==> config.mk <==
export PLATFORM = asap7
export DESIGN_NAME = elevator_request_scheduler
export DESIGN_NICKNAME = d
export VERILOG_FILES = /design/src/rtl/elevator_request_scheduler.sv
export SDC_FILE = /design/constraint.sdc
export NUM_CORES = 1
export LEC_CHECK = 0
export BUFFER_PORTS_ARGS = -buffer_cell BUFx2_ASAP7_75t_R
export CORE_ASPECT_RATIO = 1.5
export CORE_MARGIN = 0.75
export CORE_UTILIZATION = 50
export CORNER = BC
export CTS_CLUSTER_DIAMETER = 20
export DETAILED_ROUTE_END_ITERATION = 10
export GPL_TIMING_DRIVEN = 1
export PLACE_DENSITY = 0.73
export SETUP_SLACK_MARGIN = 2.0
export SLEW_MARGIN = 20
export SYNTH_ARGS = -nofsm -noshare
export SYNTH_HDL_FRONTEND = slang
export SYNTH_SLANG_ARGS = --single-unit
==> constraint.sdc <==
# times in ps, capacitances in fF
create_clock -name clk -period 260 [get_ports clk]
set_input_delay 13 -clock clk [delete_from_list [all_inputs] [get_ports clk]]
set_output_delay 13 -clock clk [all_outputs]
set_load 10 [all_outputs]
==> src/rtl/elevator_request_scheduler.sv <==
`default_nettype none
// +--------------------------------------------------------------------------+
// | Module      : elevator_request_scheduler                                 |
// | Description : Latches per-floor call buttons into a pending-request      |
// |               register and walks the car through them with a SCAN       |
// |               (collective) policy. Issues target_floor to the elevator   |
// |               FSM, detects arrival, holds the door for a fixed dwell,    |
// |               clears the served request and issues the next target.      |
// | Option      : define SCHED_PASSBY_EN to retarget while travelling so the |
// |               car stops at intermediate calls in its travel direction.   |
// | Ports       : clk, rst_n (async, active-low)                             |
// |               call_req[NUM_FLOORS]  level call buttons, bit i = floor i  |
// |               current_floor[4]      car position from the elevator FSM   |
// |               car_idle              elevator FSM idle indication         |
// |               target_floor[4]       registered floor request             |
// |               pending[NUM_FLOORS]   registered request lamps             |
// |               dir_up                sweep direction, 1 = up              |
// |               door_open             high while dwelling at a floor       |
// |               busy                  not idle or requests outstanding     |
// | Revision    : 1.0  initial release                                       |
// +--------------------------------------------------------------------------+
module elevator_request_scheduler #(
    parameter int          NUM_FLOORS  = 6,
    parameter logic [31:0] DWELL_COUNT = 32'd20000000
) (
    input  logic                  clk,
    input  logic                  rst_n,
    input  logic [NUM_FLOORS-1:0] call_req,
    input  logic [3:0]            current_floor,
    input  logic                  car_idle,
    output logic [3:0]            target_floor,
    output logic [NUM_FLOORS-1:0] pending,
    output logic                  dir_up,
    output logic                  door_open,
    output logic                  busy
);

    typedef enum logic [1:0] {
        ST_IDLE  = 2'd0,
        ST_SERVE = 2'd1,
        ST_DWELL = 2'd2
    } state_t;

    localparam logic [31:0] c_dwell_last = DWELL_COUNT - 32'd1;
    localparam logic [3:0]  c_num_floors = 4'(NUM_FLOORS);

    // ------------------------------------------------------------------
    // State
    // ------------------------------------------------------------------
    state_t                  state_q,        state_d;
    logic [3:0]              target_floor_q, target_floor_d;
    logic [NUM_FLOORS-1:0]   pending_q,      pending_d;
    logic                    dir_up_q,       dir_up_d;
    logic                    door_open_q,    door_open_d;
    logic [31:0]             dwell_cnt_q,    dwell_cnt_d;

    // ------------------------------------------------------------------
    // Current-floor decode
    // ------------------------------------------------------------------
    logic                  w_cf_valid;
    logic [NUM_FLOORS-1:0] w_cf_onehot;
    logic                  w_pend_at_cf;
    logic                  w_press_at_cf;
    logic                  w_any_pending;
    logic [NUM_FLOORS-1:0] w_clear_mask;

    assign w_cf_valid = (current_floor < c_num_floors);
    // An out-of-range floor shifts the single bit out entirely, so the
    // one-hot is zero and neither clears nor restarts can occur.
    assign w_cf_onehot   = {{(NUM_FLOORS-1){1'b0}}, 1'b1} << current_floor;
    assign w_pend_at_cf  = |(pending_q & w_cf_onehot);
    assign w_press_at_cf = |(call_req & w_cf_onehot);
    assign w_any_pending = |pending_q;

    // ------------------------------------------------------------------
    // SCAN selection over the registered request lamps
    // ------------------------------------------------------------------
    logic       w_up_found, w_dn_found;
    logic [3:0] w_up_pick,  w_dn_pick;
    logic [3:0] w_sel_floor;
    logic       w_sel_dir_up;

    always_comb begin
        w_up_found = 1'b0;
        w_up_pick  = 4'd0;
        w_dn_found = 1'b0;
        w_dn_pick  = 4'd0;
        // Descending scan: the last hit is the lowest floor at or above cf.
        for (int i = NUM_FLOORS - 1; i >= 0; i--) begin
            if (pending_q[i] && (4'(i) >= current_floor)) begin
                w_up_found = 1'b1;
                w_up_pick  = 4'(i);
            end
        end
        // Ascending scan: the last hit is the highest floor at or below cf.
        for (int i = 0; i < NUM_FLOORS; i++) begin
            if (pending_q[i] && (4'(i) <= current_floor)) begin
                w_dn_found = 1'b1;
                w_dn_pick  = 4'(i);
            end
        end
    end

    // Keep sweeping in the current direction while calls remain ahead;
    // otherwise reverse and take the nearest call behind the car.
    always_comb begin
        w_sel_floor  = target_floor_q;
        w_sel_dir_up = dir_up_q;
        if (dir_up_q) begin
            if (w_up_found) begin
                w_sel_floor  = w_up_pick;
                w_sel_dir_up = 1'b1;
            end else begin
                w_sel_floor  = w_dn_pick;
                w_sel_dir_up = 1'b0;
            end
        end else begin
            if (w_dn_found) begin
                w_sel_floor  = w_dn_pick;
                w_sel_dir_up = 1'b0;
            end else begin
                w_sel_floor  = w_up_pick;
                w_sel_dir_up = 1'b1;
            end
        end
    end

    // ------------------------------------------------------------------
    // Next-state logic
    // ------------------------------------------------------------------
    always_comb begin
        state_d        = state_q;
        target_floor_d = target_floor_q;
        dir_up_d       = dir_up_q;
        dwell_cnt_d    = dwell_cnt_q;
        w_clear_mask   = '0;

        case (state_q)
            ST_IDLE: begin
                if (w_cf_valid) begin
                    if (w_pend_at_cf) begin
                        // Call at the car's own floor: open without moving.
                        state_d      = ST_DWELL;
                        dwell_cnt_d  = 32'd0;
                        w_clear_mask = w_cf_onehot;
                    end else if (w_any_pending) begin
                        state_d        = ST_SERVE;
                        target_floor_d = w_sel_floor;
                        dir_up_d       = w_sel_dir_up;
                    end
                end
            end

            ST_SERVE: begin
                if (w_cf_valid) begin
                    // Requiring the floor match rejects a stale idle flag
                    // that is still asserted before the car departs.
                    if (car_idle && (current_floor == target_floor_q)) begin
                        state_d      = ST_DWELL;
                        dwell_cnt_d  = 32'd0;
                        w_clear_mask = w_cf_onehot;
                    end
`ifdef SCHED_PASSBY_EN
                    // Direction is held while travelling; only a nearer
                    // call ahead of the car can replace the target.
                    else if (dir_up_q && w_up_found) begin
                        target_floor_d = w_up_pick;
                    end else if (!dir_up_q && w_dn_found) begin
                        target_floor_d = w_dn_pick;
                    end
`endif
                end
            end

            ST_DWELL: begin
                // Presses at the open floor are swallowed for the whole dwell.
                w_clear_mask = w_cf_onehot;
                if (w_cf_valid) begin
                    if (w_press_at_cf) begin
                        dwell_cnt_d = 32'd0;
                    end else if (dwell_cnt_q == c_dwell_last) begin
                        dwell_cnt_d = 32'd0;
                        if (w_any_pending) begin
                            state_d        = ST_SERVE;
                            target_floor_d = w_sel_floor;
                            dir_up_d       = w_sel_dir_up;
                        end else begin
                            state_d = ST_IDLE;
                        end
                    end else begin
                        dwell_cnt_d = dwell_cnt_q + 32'd1;
                    end
                end
            end

            default: begin
                state_d = ST_IDLE;
            end
        endcase

        // A clear wins over a same-cycle press of the same floor.
        pending_d   = (pending_q | call_req) & ~w_clear_mask;
        door_open_d = (state_d == ST_DWELL);
    end

    // ------------------------------------------------------------------
    // Registers
    // ------------------------------------------------------------------
    always_ff @(posedge clk or negedge rst_n) begin
        if (!rst_n) begin
            state_q        <= ST_IDLE;
            target_floor_q <= 4'd0;
            pending_q      <= '0;
            dir_up_q       <= 1'b1;
            door_open_q    <= 1'b0;
            dwell_cnt_q    <= 32'd0;
        end else begin
            state_q        <= state_d;
            target_floor_q <= target_floor_d;
            pending_q      <= pending_d;
            dir_up_q       <= dir_up_d;
            door_open_q    <= door_open_d;
            dwell_cnt_q    <= dwell_cnt_d;
        end
    end

    // ------------------------------------------------------------------
    // Outputs
    // ------------------------------------------------------------------
    assign target_floor = target_floor_q;
    assign pending      = pending_q;
    assign dir_up       = dir_up_q;
    assign door_open    = door_open_q;
    assign busy         = (state_q != ST_IDLE) | (|pending_q);

endmodule
`default_nettype wire
==> results of run 1 <==
-- metal layers --
metal	share of wire [%]	vias to the layer above
M5	2.3	0
M2	32	1974
M6	0	0
M4	6.1	28
M1	-	1353
M3	60	180
M7	0	-
-- repair_timing --
action / CTS / global route
setup buffers: 3 / 5
endpoints found under the setup margin: 1 / 9
pin swaps: 3 / 3
cloned: 0 / 1
hold endpoints to repair: 26 / 0
resized for setup: 0 / 2
hold buffers: 13 / 0
-- area by class of cell --
cell class              instances  area share [%]
clock buffers                   7            1.41
clock inverters                 1           0.163
inverters                      32            2.61
multi-input cells             236            45.8
flip-flops and latches         44            31.1
well taps                      84            4.56
tie cells                      45            3.67
repair buffers                 69            10.7
-- cells by family after synthesis --
family          Yosys count
compound gates          121
xor+xnor                  3
buf+inv                  46
flops                    44
other cells               2
simple gates            112
-- cells in the final DEF (no fill, tap or decap), types with 9 or more instances in the layout --
| cell | netlist | routed |
|---|---|---|
| AND2x2 | 9 | 9 |
| NAND2x1 | 13 | 13 |
| OR3x1 | 20 | 19 |
| BUFx3 | 2 | 28 |
| AO21x1 | 34 | 34 |
| AOI21x1 | 14 | 14 |
| OR4x1 | 16 | 16 |
| DFFASRHQNx1 | 44 | 44 |
| BUFx2 | 11 | 38 |
| INVx1 | 32 | 32 |
| OA21x2 | 28 | 28 |
| OR2x2 | 14 | 14 |
| OAI21x1 | 24 | 24 |
| AND3x1 | 12 | 12 |
| TIEHIx1 | 1 | 44 |
-- worst register-to-register path, stage delays in order, from the launching register on --
cell	delay, ps
DFFASRHQNx1	51
XNOR2x2	29
OR5x1	37
OR3x1	24
AND2x2	19
AO21x1	20
BUFx4	31
AO21x1	24
OA21x2	17
-- registers in the layout (all words and copies together) (netlist names) --
register,cells
dwell_cnt_q,32
pending,6
target_floor,3
dir_up,1
door_open,1
state_q,1
-- synthesized netlist by cell type, types with 2 or more instances --
| cell | number | area (µm²) |
|---|---|---|
| DFFASRHQNx1 | 44 | 16.7 |
| AO21x1 | 34 | 2.97 |
| INVx1 | 32 | 1.40 |
| OA21x2 | 28 | 2.86 |
| OAI21x1 | 24 | 2.80 |
| OR3x1 | 20 | 1.75 |
| OR4x1 | 16 | 1.63 |
| AOI21x1 | 14 | 1.63 |
| OR2x2 | 14 | 1.22 |
| NAND2x1 | 13 | 1.14 |
| AND3x1 | 12 | 1.05 |
| BUFx2 | 11 | 0.802 |
| AND2x2 | 9 | 0.787 |
| AND4x1 | 6 | 0.612 |
| NOR2x1 | 5 | 0.437 |
| OA211x2 | 5 | 0.583 |
| AO32x1 | 4 | 0.467 |
| OA22x2 | 4 | 0.583 |
| OR5x1 | 4 | 0.467 |
| AOI211x1 | 3 | 0.525 |
| NOR3x1 | 3 | 0.481 |
| OR2x4 | 3 | 0.350 |
| OR3x4 | 3 | 0.394 |
| XNOR2x2 | 3 | 0.481 |
| BUFx3 | 2 | 0.175 |
| OA33x2 | 2 | 0.292 |
-- where the power goes --
part | switching, W | total, W | internal (W) | leakage (nW)
Sequential | 0.0000131 | 0.000213 | 0.000200 | 4.77
Clock | 0.0000849 | 0.000156 | 0.0000708 | 0.641
Combinational | 0.000109 | 0.000211 | 0.000102 | 25.3
Total | 0.000207 | 0.000580 | 0.000373 | 30.7
-- path summary, 6_finish.rpt --
kind	start	end	slack [ps]	cells past startpoint
max	target_floor[2]$_DFFE_PN0P_	dwell_cnt_q[21]$_DFFE_PN0P_	4	8
min	rst_n	dwell_cnt_q[29]$_DFFE_PN0P_	6	2
max reg2reg	target_floor[2]$_DFFE_PN0P_	dwell_cnt_q[21]$_DFFE_PN0P_	4	8
min reg2reg	dwell_cnt_q[7]$_DFFE_PN0P_	dwell_cnt_q[7]$_DFFE_PN0P_	41	1
max in group asynchronous	rst_n	dir_up$_DFFE_PN1P_	192	2
min in group clk	call_req[5]	pending[5]$_DFF_PN0_	6	4
-- per-stage QoR --
step	area [µm²]	hold slack, ps
after floorplan	45.8	-12.8
after global placement	51.0	30.3
after detailed placement	51.0	30.4
after CTS	53.1	5.90
after global routing	53.7	4.82
final	53.7	5.66
==> metrics.md, run 1 <==
| Metric | Value |
|---|---|
| CTS Buf Count | 5 |
| Area Growth Syn to Fin | 22.4% |
| Overall power | 0.000580 W |
| Overflow left after global routing | 0 |
| Total Routing Usage GR | 10.0% |
| Crit path max-delay family | simple AND/OR/NAND/NOR gates |
| Slowest CP cell | DFFASRHQNx1 |
| Largest family of logic cells by synthesized area | compound AO/OA/AOI/OAI gates |
| Drt total wl | 962 µm |
| CP dominant cell by count | AO21x1 |
| Vias per cell | 6.82 |
| FFs w/ async S/R, synth | 100% |
| Inst Count DP | 488 |
| Unrepaired setup endpoints after global routing | no |
| Final Util | 62.2% |
| Clk Latency, worst-skew pair | 44 ps |
| Cells after synthesis | 328 |
| Critical path type | register to register |
| Global-route wire length before repair | 1510 µm |
| Drt wl/cell | 1.86 µm |
| Clock skew | 3.51 ps |
| Critical Path Source Type | register |
| Fillcell total | 508 |
| Largest stage delay on the critical path | 51 ps |
| Initial Util | 50.8% |
| Die X | 9.15 µm |
| Status | finished, final reports clean |
| DR pass1 iterations | 4 |
| Seq cells post-synth | 44 |
| GRT M3 Usage | 24.5% |
| XOR/XNOR Fraction of Synth Area | 1.10% |
| Remaining DRCs | 0 |
| # IOs | 26 |
| Critical Path RT | 300 ps |
| Routed length on M3 | 573 µm |
| Post-layout min period | 256 ps |
| Largest net degree at the start of global routing | 45 |
| Fin cells | 518 |
| Max_slew headroom | 54.0% |
| Max Clk Rate | 3910 MHz |
| CTS max path bufs | 2 |
| M2 wire length | 306 µm |
| CTS Sinks | 44 |
| GRT busiest layer | M3 |
| Max Slew Vio Count | 0 |
| IO buf count | 24 |
| Worst Path Max Fanout | 16 |
| Worst ir drop on vdd | 0.00480 V |
| Ys Warns | 1 |
| Setup WS post-layout | 4.04 ps |
| Synth Area per Inst | 0.134 µm² |
| Share of cells above drive strength 1 | 35.5% |
| Simple-Gate Fraction of Synth Area | 24.6% |
| Clk slew on worst S/H paths | 19 ps |
| GR Util M4 | 2.19% |
| GR M2 Demand/Resource | 18.6% |
| DIE HEIGHT | 13.0 µm |
| P_leak | 30.7 nW |
| Number of max-cap violations | 0 |
| Pre-CTS setup slack | 3.05 ps |
| Antenna cells | 0 |
| Netlist Area Pre-Place | 43.9 µm² |
| Fin crit share | 98.4% |
| Final ANT Viol Nets | 0 |
| Dpl hpwl | 700 µm |
| M4 WL | 59 µm |
| Worst min path class | input port to async pin |
| Reg area | 16.7 µm² |
| Final setup violation count | 0 |
| Via count | 3535 |
| Ys flop type | DFFASRHQNx1 |
| Post-synth cell types | 36 |
| DR iter-0 viols | 46 |
| Post-Route Setup TNS | 0 ps |
| Final count of hold timing violations | 0 |
| Gpl congestion | 0.575 |
| H-Tree Depth | 2 |
| Crit end category | register |
| Multi-input gate area | 24.6 µm² |
| Worst Path Arrival | 296 ps |
| Worst path cell trace | XNOR2x2 -> OR5x1 -> OR3x1 -> AND2x2 -> AO21x1 -> BUFx4 -> AO21x1 -> OA21x2 |
| Adder-cell share of the synthesized area | 0% |
| Total Nets Final | 446 |
| CP Buf/Inv Count | 1 |
| Pwr dens | 10800 nW/µm² |
| Vias in the first global route | 3272 |
| Num rows | 42 |
| Compound-Gate Fraction of Synth Area | 30.3% |
| Worst Tran Pin Value | 147 ps |
| Core footprint | 86.3 µm² |
| CTS root buf | BUFx4 |
| Sequential fraction of the synthesis area | 38.0% |
| CTS tree | built |
| Die Area | 119 µm² |
(Power assumes the default switching activity.)
==> inputs of run 2 (changes only) <==
- CELL_PAD_IN_SITES_DETAIL_PLACEMENT: not set -> 1
- CELL_PAD_IN_SITES_GLOBAL_PLACEMENT: not set -> 2
- CORE_UTILIZATION: 50 -> 37
- PLACE_DENSITY: 0.73 -> not set
- PLACE_DENSITY_LB_ADDON: not set -> 0.1
==> run 2 against run 1 <==
Net effect:
- register-to-register slack worse by 2 ps
- critical path type unchanged
- count of clock-buffer cells in the layout stayed put
- sequential power barely moved
- non-clock buffer count rose by 9
- final cell count rose by 4.4%
- setup slack lost 1.6 ps
- combinational power is 2% lower
- largest cell class unchanged
- first-iteration DRC count rose by 39%
- global-route usage fell by 1.4 points
- fmax down 0.63%
- design area increased by 2.1%
- clock power is 7% higher
==> metrics.md, run 2 (synthesis gave the netlist of run 1 again) <==
| Metric | Value |
|---|---|
| Status | finished, final reports clean |
| Total Nets Final | 455 (+2.0%) |
| Clk slew on worst S/H paths | 21 ps (+2 ps) |
| Comb pwr share | 35.1% (-1.3 points) |
| Die Area | 154 µm² (+30%) |
| Die X | 10.4 µm (+14%) |
| Routed length on M3 | 667 µm (+16%) |
| Unrepaired setup endpoints after global routing | yes |
| Critical path type | register to register |
| Hold_sp | call_req[5] |
| Worst Reg2Reg Path Length in Cells | 7 (-1) |
| Worst Path Arrival | 289 ps (-7 ps) |
| M4 WL | 38 µm (-36%) |
| Share of cells above drive strength 1 | 36.8% (+1.3 points) |
| IO buf count | 24 (unchanged) |
| Core footprint | 117 µm² (+36%) |
| Total Routing Usage GR | 8.61% (-1.4 points) |
| H-Tree Depth | 2 (unchanged) |
| R2r setup slk | 2 ps (-2 ps) |
| Worst Path Max Fanout | 4 (-12) |
| Final setup violation count | 0 (unchanged) |
| Worst r2r dst | dwell_cnt_q[19]$_DFFE_PN0P_ |
| Clock skew | 3.46 ps (-0.0473 ps) |
| Post-layout min period | 258 ps (+1.63 ps) |
| Sw Ratio | 35.7% (+0.094 points) |
| Critical Path Source Type | register |
| GR Util M4 | 1.22% (-0.97 points) |
| Pre-CTS setup slack | -2.01 ps (-5.06 ps) |
| Final count of hold timing violations | 0 (unchanged) |
| Crit end category | register |
| Final ANT Viol Nets | 0 (unchanged) |
| Num rows | 49 (+17%) |
| Pwr dens | 10700 nW/µm² (-0.96%) |
| Via count | 3541 (+0.17%) |
| Top reg by flops | dwell_cnt_q |
| Fin crit share | 99.1% (+0.63 points) |
| M2 wire length | 370 µm (+21%) |
| # IOs | 26 (unchanged) |
| Worst Hold Path Cells | 4 |
| Internal power | 0.000377 W (+0.99%) |
| Overflow left after global routing | 0 (unchanged) |
| Vias per cell | 6.55 (-4.1%) |
| CTS Buf Count | 5 (unchanged) |
| Placed cell areas | 52.5 µm² (+2.9%) |
| Reg area | 16.7 µm² (unchanged) |
| Post-route cell area | 54.8 µm² (+2.1%) |
| Worst ir drop on vdd | 0.00236 V (-51%) |
| Setup WS post-layout | 2.42 ps (-1.63 ps) |
| P_leak | 31.4 nW (+2.3%) |
| Max reg flops | 32 (unchanged) |
| CTS max path bufs | 2 (unchanged) |
| Commonest non-fill, non-tap cells in the layout | DFFASRHQNx1, TIEHIx1, BUFx2 |
| CTS Sinks | 44 (unchanged) |
| Dpl hpwl | 832 µm (+19%) |
| GRT busiest layer | M3 |
| GR M2 Demand/Resource | 15.7% (-2.9 points) |
| Hold endpoint | pending[5]$_DFF_PN0_ |
| Clock share of power | 28.5% (+1.6 points) |
| Max Clk Rate | 3880 MHz (-0.63%) |
| Worst Tran Pin Value | 108 ps (-39.8 ps) |
| Fillcell total | 823 (+62%) |
| DR iter-0 viols | 64 (+39%) |
| Worst min path class | input port to register |
| Reg power frac | 36.4% (-0.3 points) |
| Reg-to-Reg Start | dwell_cnt_q[4]$_DFFE_PN0P_ |
| Antenna cells | 0 (unchanged) |
| Vias in the first global route | 3522 (+7.6%) |
| Clk Latency, worst-skew pair | 44 ps (about the same) |
| Gpl congestion | 0.576 (+0.14%) |
| Number of max-cap violations | 0 (unchanged) |
| Max Slew Vio Count | 0 (unchanged) |
| CTS root buf | BUFx4 |
| GRT M3 Usage | 22.0% (-2.5 points) |
| Area Growth Syn to Fin | 25.0% |
| Sw power | 0.000209 W (+1.4%) |
| DIE HEIGHT | 14.8 µm (+14%) |
| Largest net degree at the start of global routing | 33 (-27%) |
| Critical Path RT | 292 ps (-8 ps) |
| Multi-input gate area | 24.6 µm² (about the same) |
| Overall power | 0.000586 W (+1.1%) |
| Remaining DRCs | 0 (unchanged) |
| CTS tree | built |
| Initial Util | 37.4% (-13 points) |
| Max_slew headroom | 66.4% (+12 points) |
| Drt wl/cell | 2.02 µm (+8.7%) |
| Global-route wire length before repair | 1700 µm (+13%) |
| Drt total wl | 1090 µm (+14%) |
| DR pass1 iterations | 2 (-2) |
## run 2: final cells by class
cell class	count	area share, %
timing repair buffer	78	11.7
sequential	44	30.4
clock buffer	7	1.49
clock inverter	1	0.133
tie	45	3.59
tap	98	5.21
multi-input combinational	236	44.8
inverter	32	2.58
## run 2: worst max-delay path: stages (launching register included)
cell	delay, ps
DFFASRHQNx1	45
OR5x2	43
OR4x2	37
OR4x1	27
OR4x1	34
OR4x1	32
OAI21x1	10
OA21x2	16
## run 2: routing by layer
layer | share of wire (%) | vias to the layer above
M1 | - | 1371
M2 | 34 | 2053
M3 | 61 | 100
M4 | 3.5 | 17
M5 | 1.5 | 0
M6 | 0 | 0
M7 | 0 | -
## run 2: worst max-delay path by stage
stage | startpoint | to | slack (ps) | cells past startpoint
after floorplan | dwell_cnt_q[0]$_DFFE_PN0P_ | dwell_cnt_q[31]$_DFFE_PN0P_ | -10 | 8
after CTS | dwell_cnt_q[4]$_DFFE_PN0P_ | dwell_cnt_q[19]$_DFFE_PN0P_ | 3 | 7
after global routing | dwell_cnt_q[4]$_DFFE_PN0P_ | dwell_cnt_q[19]$_DFFE_PN0P_ | -3 | 7
final | dwell_cnt_q[4]$_DFFE_PN0P_ | dwell_cnt_q[19]$_DFFE_PN0P_ | 2 | 7
after global placement | dwell_cnt_q[3]$_DFFE_PN0P_ | dwell_cnt_q[19]$_DFFE_PN0P_ | -0.4 | 7
after detailed placement | dwell_cnt_q[3]$_DFFE_PN0P_ | dwell_cnt_q[19]$_DFFE_PN0P_ | -2 | 7
## run 2: through the flow
stage / setup TNS [ps] / hold slack (ps) / utilization [%] / instances
final: 0 / 7.75 / 46.8 / 541
after global routing: -3.22 / 6.67 / 46.8 / 541
after CTS: 0 / 6.00 / 46.6 / 539
after detailed placement: -2.01 / 30.6 / 44.8 / 515
after global placement: -0.368 / 30.5 / 44.8 / 515
after floorplan: -28.7 / -12.8 / - / 371
## run 2: power by group through the flow
stage          Clock (W)  Combinational [W]  Sequential [W]
2_1_floorplan          0           0.000136        0.000228
3_3_place_gp           0           0.000191        0.000221
3_5_place_dp           0           0.000192        0.000222
4_1_cts         0.000170           0.000205        0.000214
5_1_grt         0.000177           0.000214        0.000215
6_report        0.000167           0.000206        0.000214
## run 2: repair_timing
item                                    in CTS  in global routing
endpoints found under the hold margin       36                  0
endpoints found under the setup margin       3                  5
setup buffers                                1                  2
resized for setup                            0                  2
hold buffers                                15                  0
pin swaps                                    0                  4
==> inputs of run 3 (changes only) <==
- CORE_ASPECT_RATIO: 1.5 -> 0.9
==> run 3 against run 2 <==
Net effect:
- sequential share of layout area rose by 0.26 points
- core utilization is 0.51 points lower
- sequential cell count unchanged
==> metrics.md, run 3 (synthesis gave the netlist of run 1 again) <==
| Metric | Value |
|---|---|
| Worst min path class | input port to register |
| Worst Path Max Fanout | 5 (+1) |
| CTS root buf | BUFx4 |
| Max Clk Rate | 3900 MHz (+0.39%) |
| Reg-to-Reg Start | dwell_cnt_q[4]$_DFFE_PN0P_ |
| Fillcell total | 844 (+2.6%) |
| Number of max-cap violations | 0 (unchanged) |
| Worst ir drop on vdd | 0.00410 V (+74%) |
| Largest net degree at the start of global routing | 20 (-39%) |
| R2r setup slk | 3 ps (about the same) |
| Overall power | 0.000590 W (+0.59%) |
| Global-route wire length before repair | 1750 µm (+3.0%) |
| Max_slew headroom | 77.5% (+11 points) |
| Final Util | 46.3% (-0.51 points) |
| # IOs | 26 (unchanged) |
| Commonest non-fill, non-tap cells in the layout | DFFASRHQNx1, TIEHIx1, BUFx3 |
| Remaining DRCs | 0 (unchanged) |
| Worst Hold Path Cells | 3 (-1) |
| Max reg flops | 32 (unchanged) |
| Gpl congestion | 0.567 (-1.6%) |
| Clk Latency, worst-skew pair | 45 ps (about the same) |
| Initial Util | 37.4% (-0.093 points) |
| Pwr dens | 10800 nW/µm² (+1.5%) |
| Share of cells above drive strength 1 | 37.6% (+0.79 points) |
| Drt total wl | 1090 µm (-0.64%) |
| Final count of hold timing violations | 0 (unchanged) |
| Post-layout min period | 257 ps (-1.01 ps) |
| Antenna cells | 0 (unchanged) |
| Worst Path Arrival | 288 ps (about the same) |
| CTS Buf Count | 5 (unchanged) |
| Overflow left after global routing | 0 (unchanged) |
| Drt wl/cell | 2.07 µm (+2.8%) |
| Worst hold slack | 4.62 ps (-3.13 ps) |
| Area Growth Syn to Fin | 23.9% |
| Hold endpoint | pending[3]$_DFF_PN0_ |
| Post-route cell area | 54.4 µm² (-0.85%) |
| Num rows | 38 (-22%) |
| DIE HEIGHT | 11.8 µm (-20%) |
| Clock skew | 3.23 ps (-0.228 ps) |
| Worst Tran Pin Value | 72.1 ps (-35.5 ps) |
| Crit end category | register |
| Via count | 3630 (+2.5%) |
| DR iter-0 viols | 51 (-20%) |
| Die X | 13.0 µm (+25%) |
| Critical path type | register to register |
| CTS max path bufs | 2 (unchanged) |
| Worst Reg2Reg Path Length in Cells | 7 (unchanged) |
| Die Area | 154 µm² (-0.39%) |
| Status | finished, final reports clean |
| Top reg by flops | dwell_cnt_q |
| Total Routing Usage GR | 9.20% (+0.59 points) |
| Setup WS post-layout | 3.43 ps (+1.01 ps) |
| Final setup violation count | 0 (unchanged) |
| Unrepaired setup endpoints after global routing | yes |
| Critical Path RT | 291 ps (about the same) |
| Vias in the first global route | 3474 (-1.4%) |
| Dpl hpwl | 803 µm (-3.5%) |
| IO buf count | 24 (unchanged) |
| Hold_sp | current_floor[0] |
| Fin crit share | 98.7% (-0.39 points) |
| CTS Sinks | 44 (unchanged) |
| Total Nets Final | 459 (+0.88%) |
| Max Slew Vio Count | 0 (unchanged) |
| Critical Path Source Type | register |
| H-Tree Depth | 2 (unchanged) |
| CTS tree | built |
| Placed cell areas | 52.1 µm² (-0.78%) |
| DR pass1 iterations | 2 (unchanged) |
| Vias per cell | 6.94 (+6.0%) |
| Clk slew on worst S/H paths | 21 ps (about the same) |
| Core footprint | 117 µm² (+0.25%) |
| Worst r2r dst | dwell_cnt_q[19]$_DFFE_PN0P_ |
| Pre-CTS setup slack | -2.68 ps (-0.670 ps) |
| P_leak | 31.4 nW (-0.11%) |
| Final ANT Viol Nets | 0 (unchanged) |
-- run 3: changes by cell type in the layout (fill, tap and decap cells not counted), sizes merged --
cell and change:
BUF +4
-- run 3: per-layer routing --
metal | wire length [µm] | global-route usage, % | vias to the layer above
M2 | 481 | 22.5 | 2104
M3 | 533 | 18.3 | 123
M1 | - | - | 1379
M7 | 0 | 0 | -
M5 | 16 | 1.80 | 0
M6 | 0 | 0 | 0
M4 | 54 | 2.32 | 24
-- run 3: worst max-delay path by stage --
stage                                     from                     endpoint  slack [ps]  cells past startpoint
floorplan           dwell_cnt_q[0]$_DFFE_PN0P_  dwell_cnt_q[31]$_DFFE_PN0P_         -10                      8
global placement    dwell_cnt_q[3]$_DFFE_PN0P_  dwell_cnt_q[31]$_DFFE_PN0P_           2                      7
detailed placement  dwell_cnt_q[3]$_DFFE_PN0P_  dwell_cnt_q[31]$_DFFE_PN0P_          -3                      7
CTS                 dwell_cnt_q[2]$_DFFE_PN0P_  dwell_cnt_q[31]$_DFFE_PN0P_           4                      7
global route        dwell_cnt_q[4]$_DFFE_PN0P_  dwell_cnt_q[19]$_DFFE_PN0P_          -2                      7
finish              dwell_cnt_q[4]$_DFFE_PN0P_  dwell_cnt_q[19]$_DFFE_PN0P_           3                      7
-- run 3: critical path, stage by stage (launching register included) --
cell         delay [ps]
DFFASRHQNx1          45
OR5x2                43
OR4x2                34
OR4x1                26
OR4x1                35
OR4x1                32
OAI21x1              10
OA21x2               17
-- run 3: repair_timing --
action,in CTS,in global routing
setup endpoints to repair,3,11
pin swaps,0,0
resized for setup,0,2
hold endpoints to repair,37,0
hold buffers,16,0
setup buffers,2,0
-- run 3: power by group --
group	total (W)	switching, W	internal, W
logic	0.000205	0.000107	0.0000982
clock network	0.000171	0.0000916	0.0000792
registers	0.000214	0.0000140	0.000200
-- run 3: metrics by stage --
step,cells,TNS (ps)
after CTS,523,0
after global routing,523,-2.54
after global placement,497,0
after floorplan,371,-28.7
final,523,0
after detailed placement,497,-3.41
-- run 3: area by class of cell --
type	count	area (µm²)	area share [%]
clock buffers	7	0.816	1.50
clock inverters	1	0.0729	0.134
inverters	32	1.40	2.58
multi-input cells	236	24.6	45.3
flip-flops and latches	44	16.7	30.7
well taps	76	2.22	4.08
tie cells	45	1.97	3.62
repair buffers	82	6.59	12.1
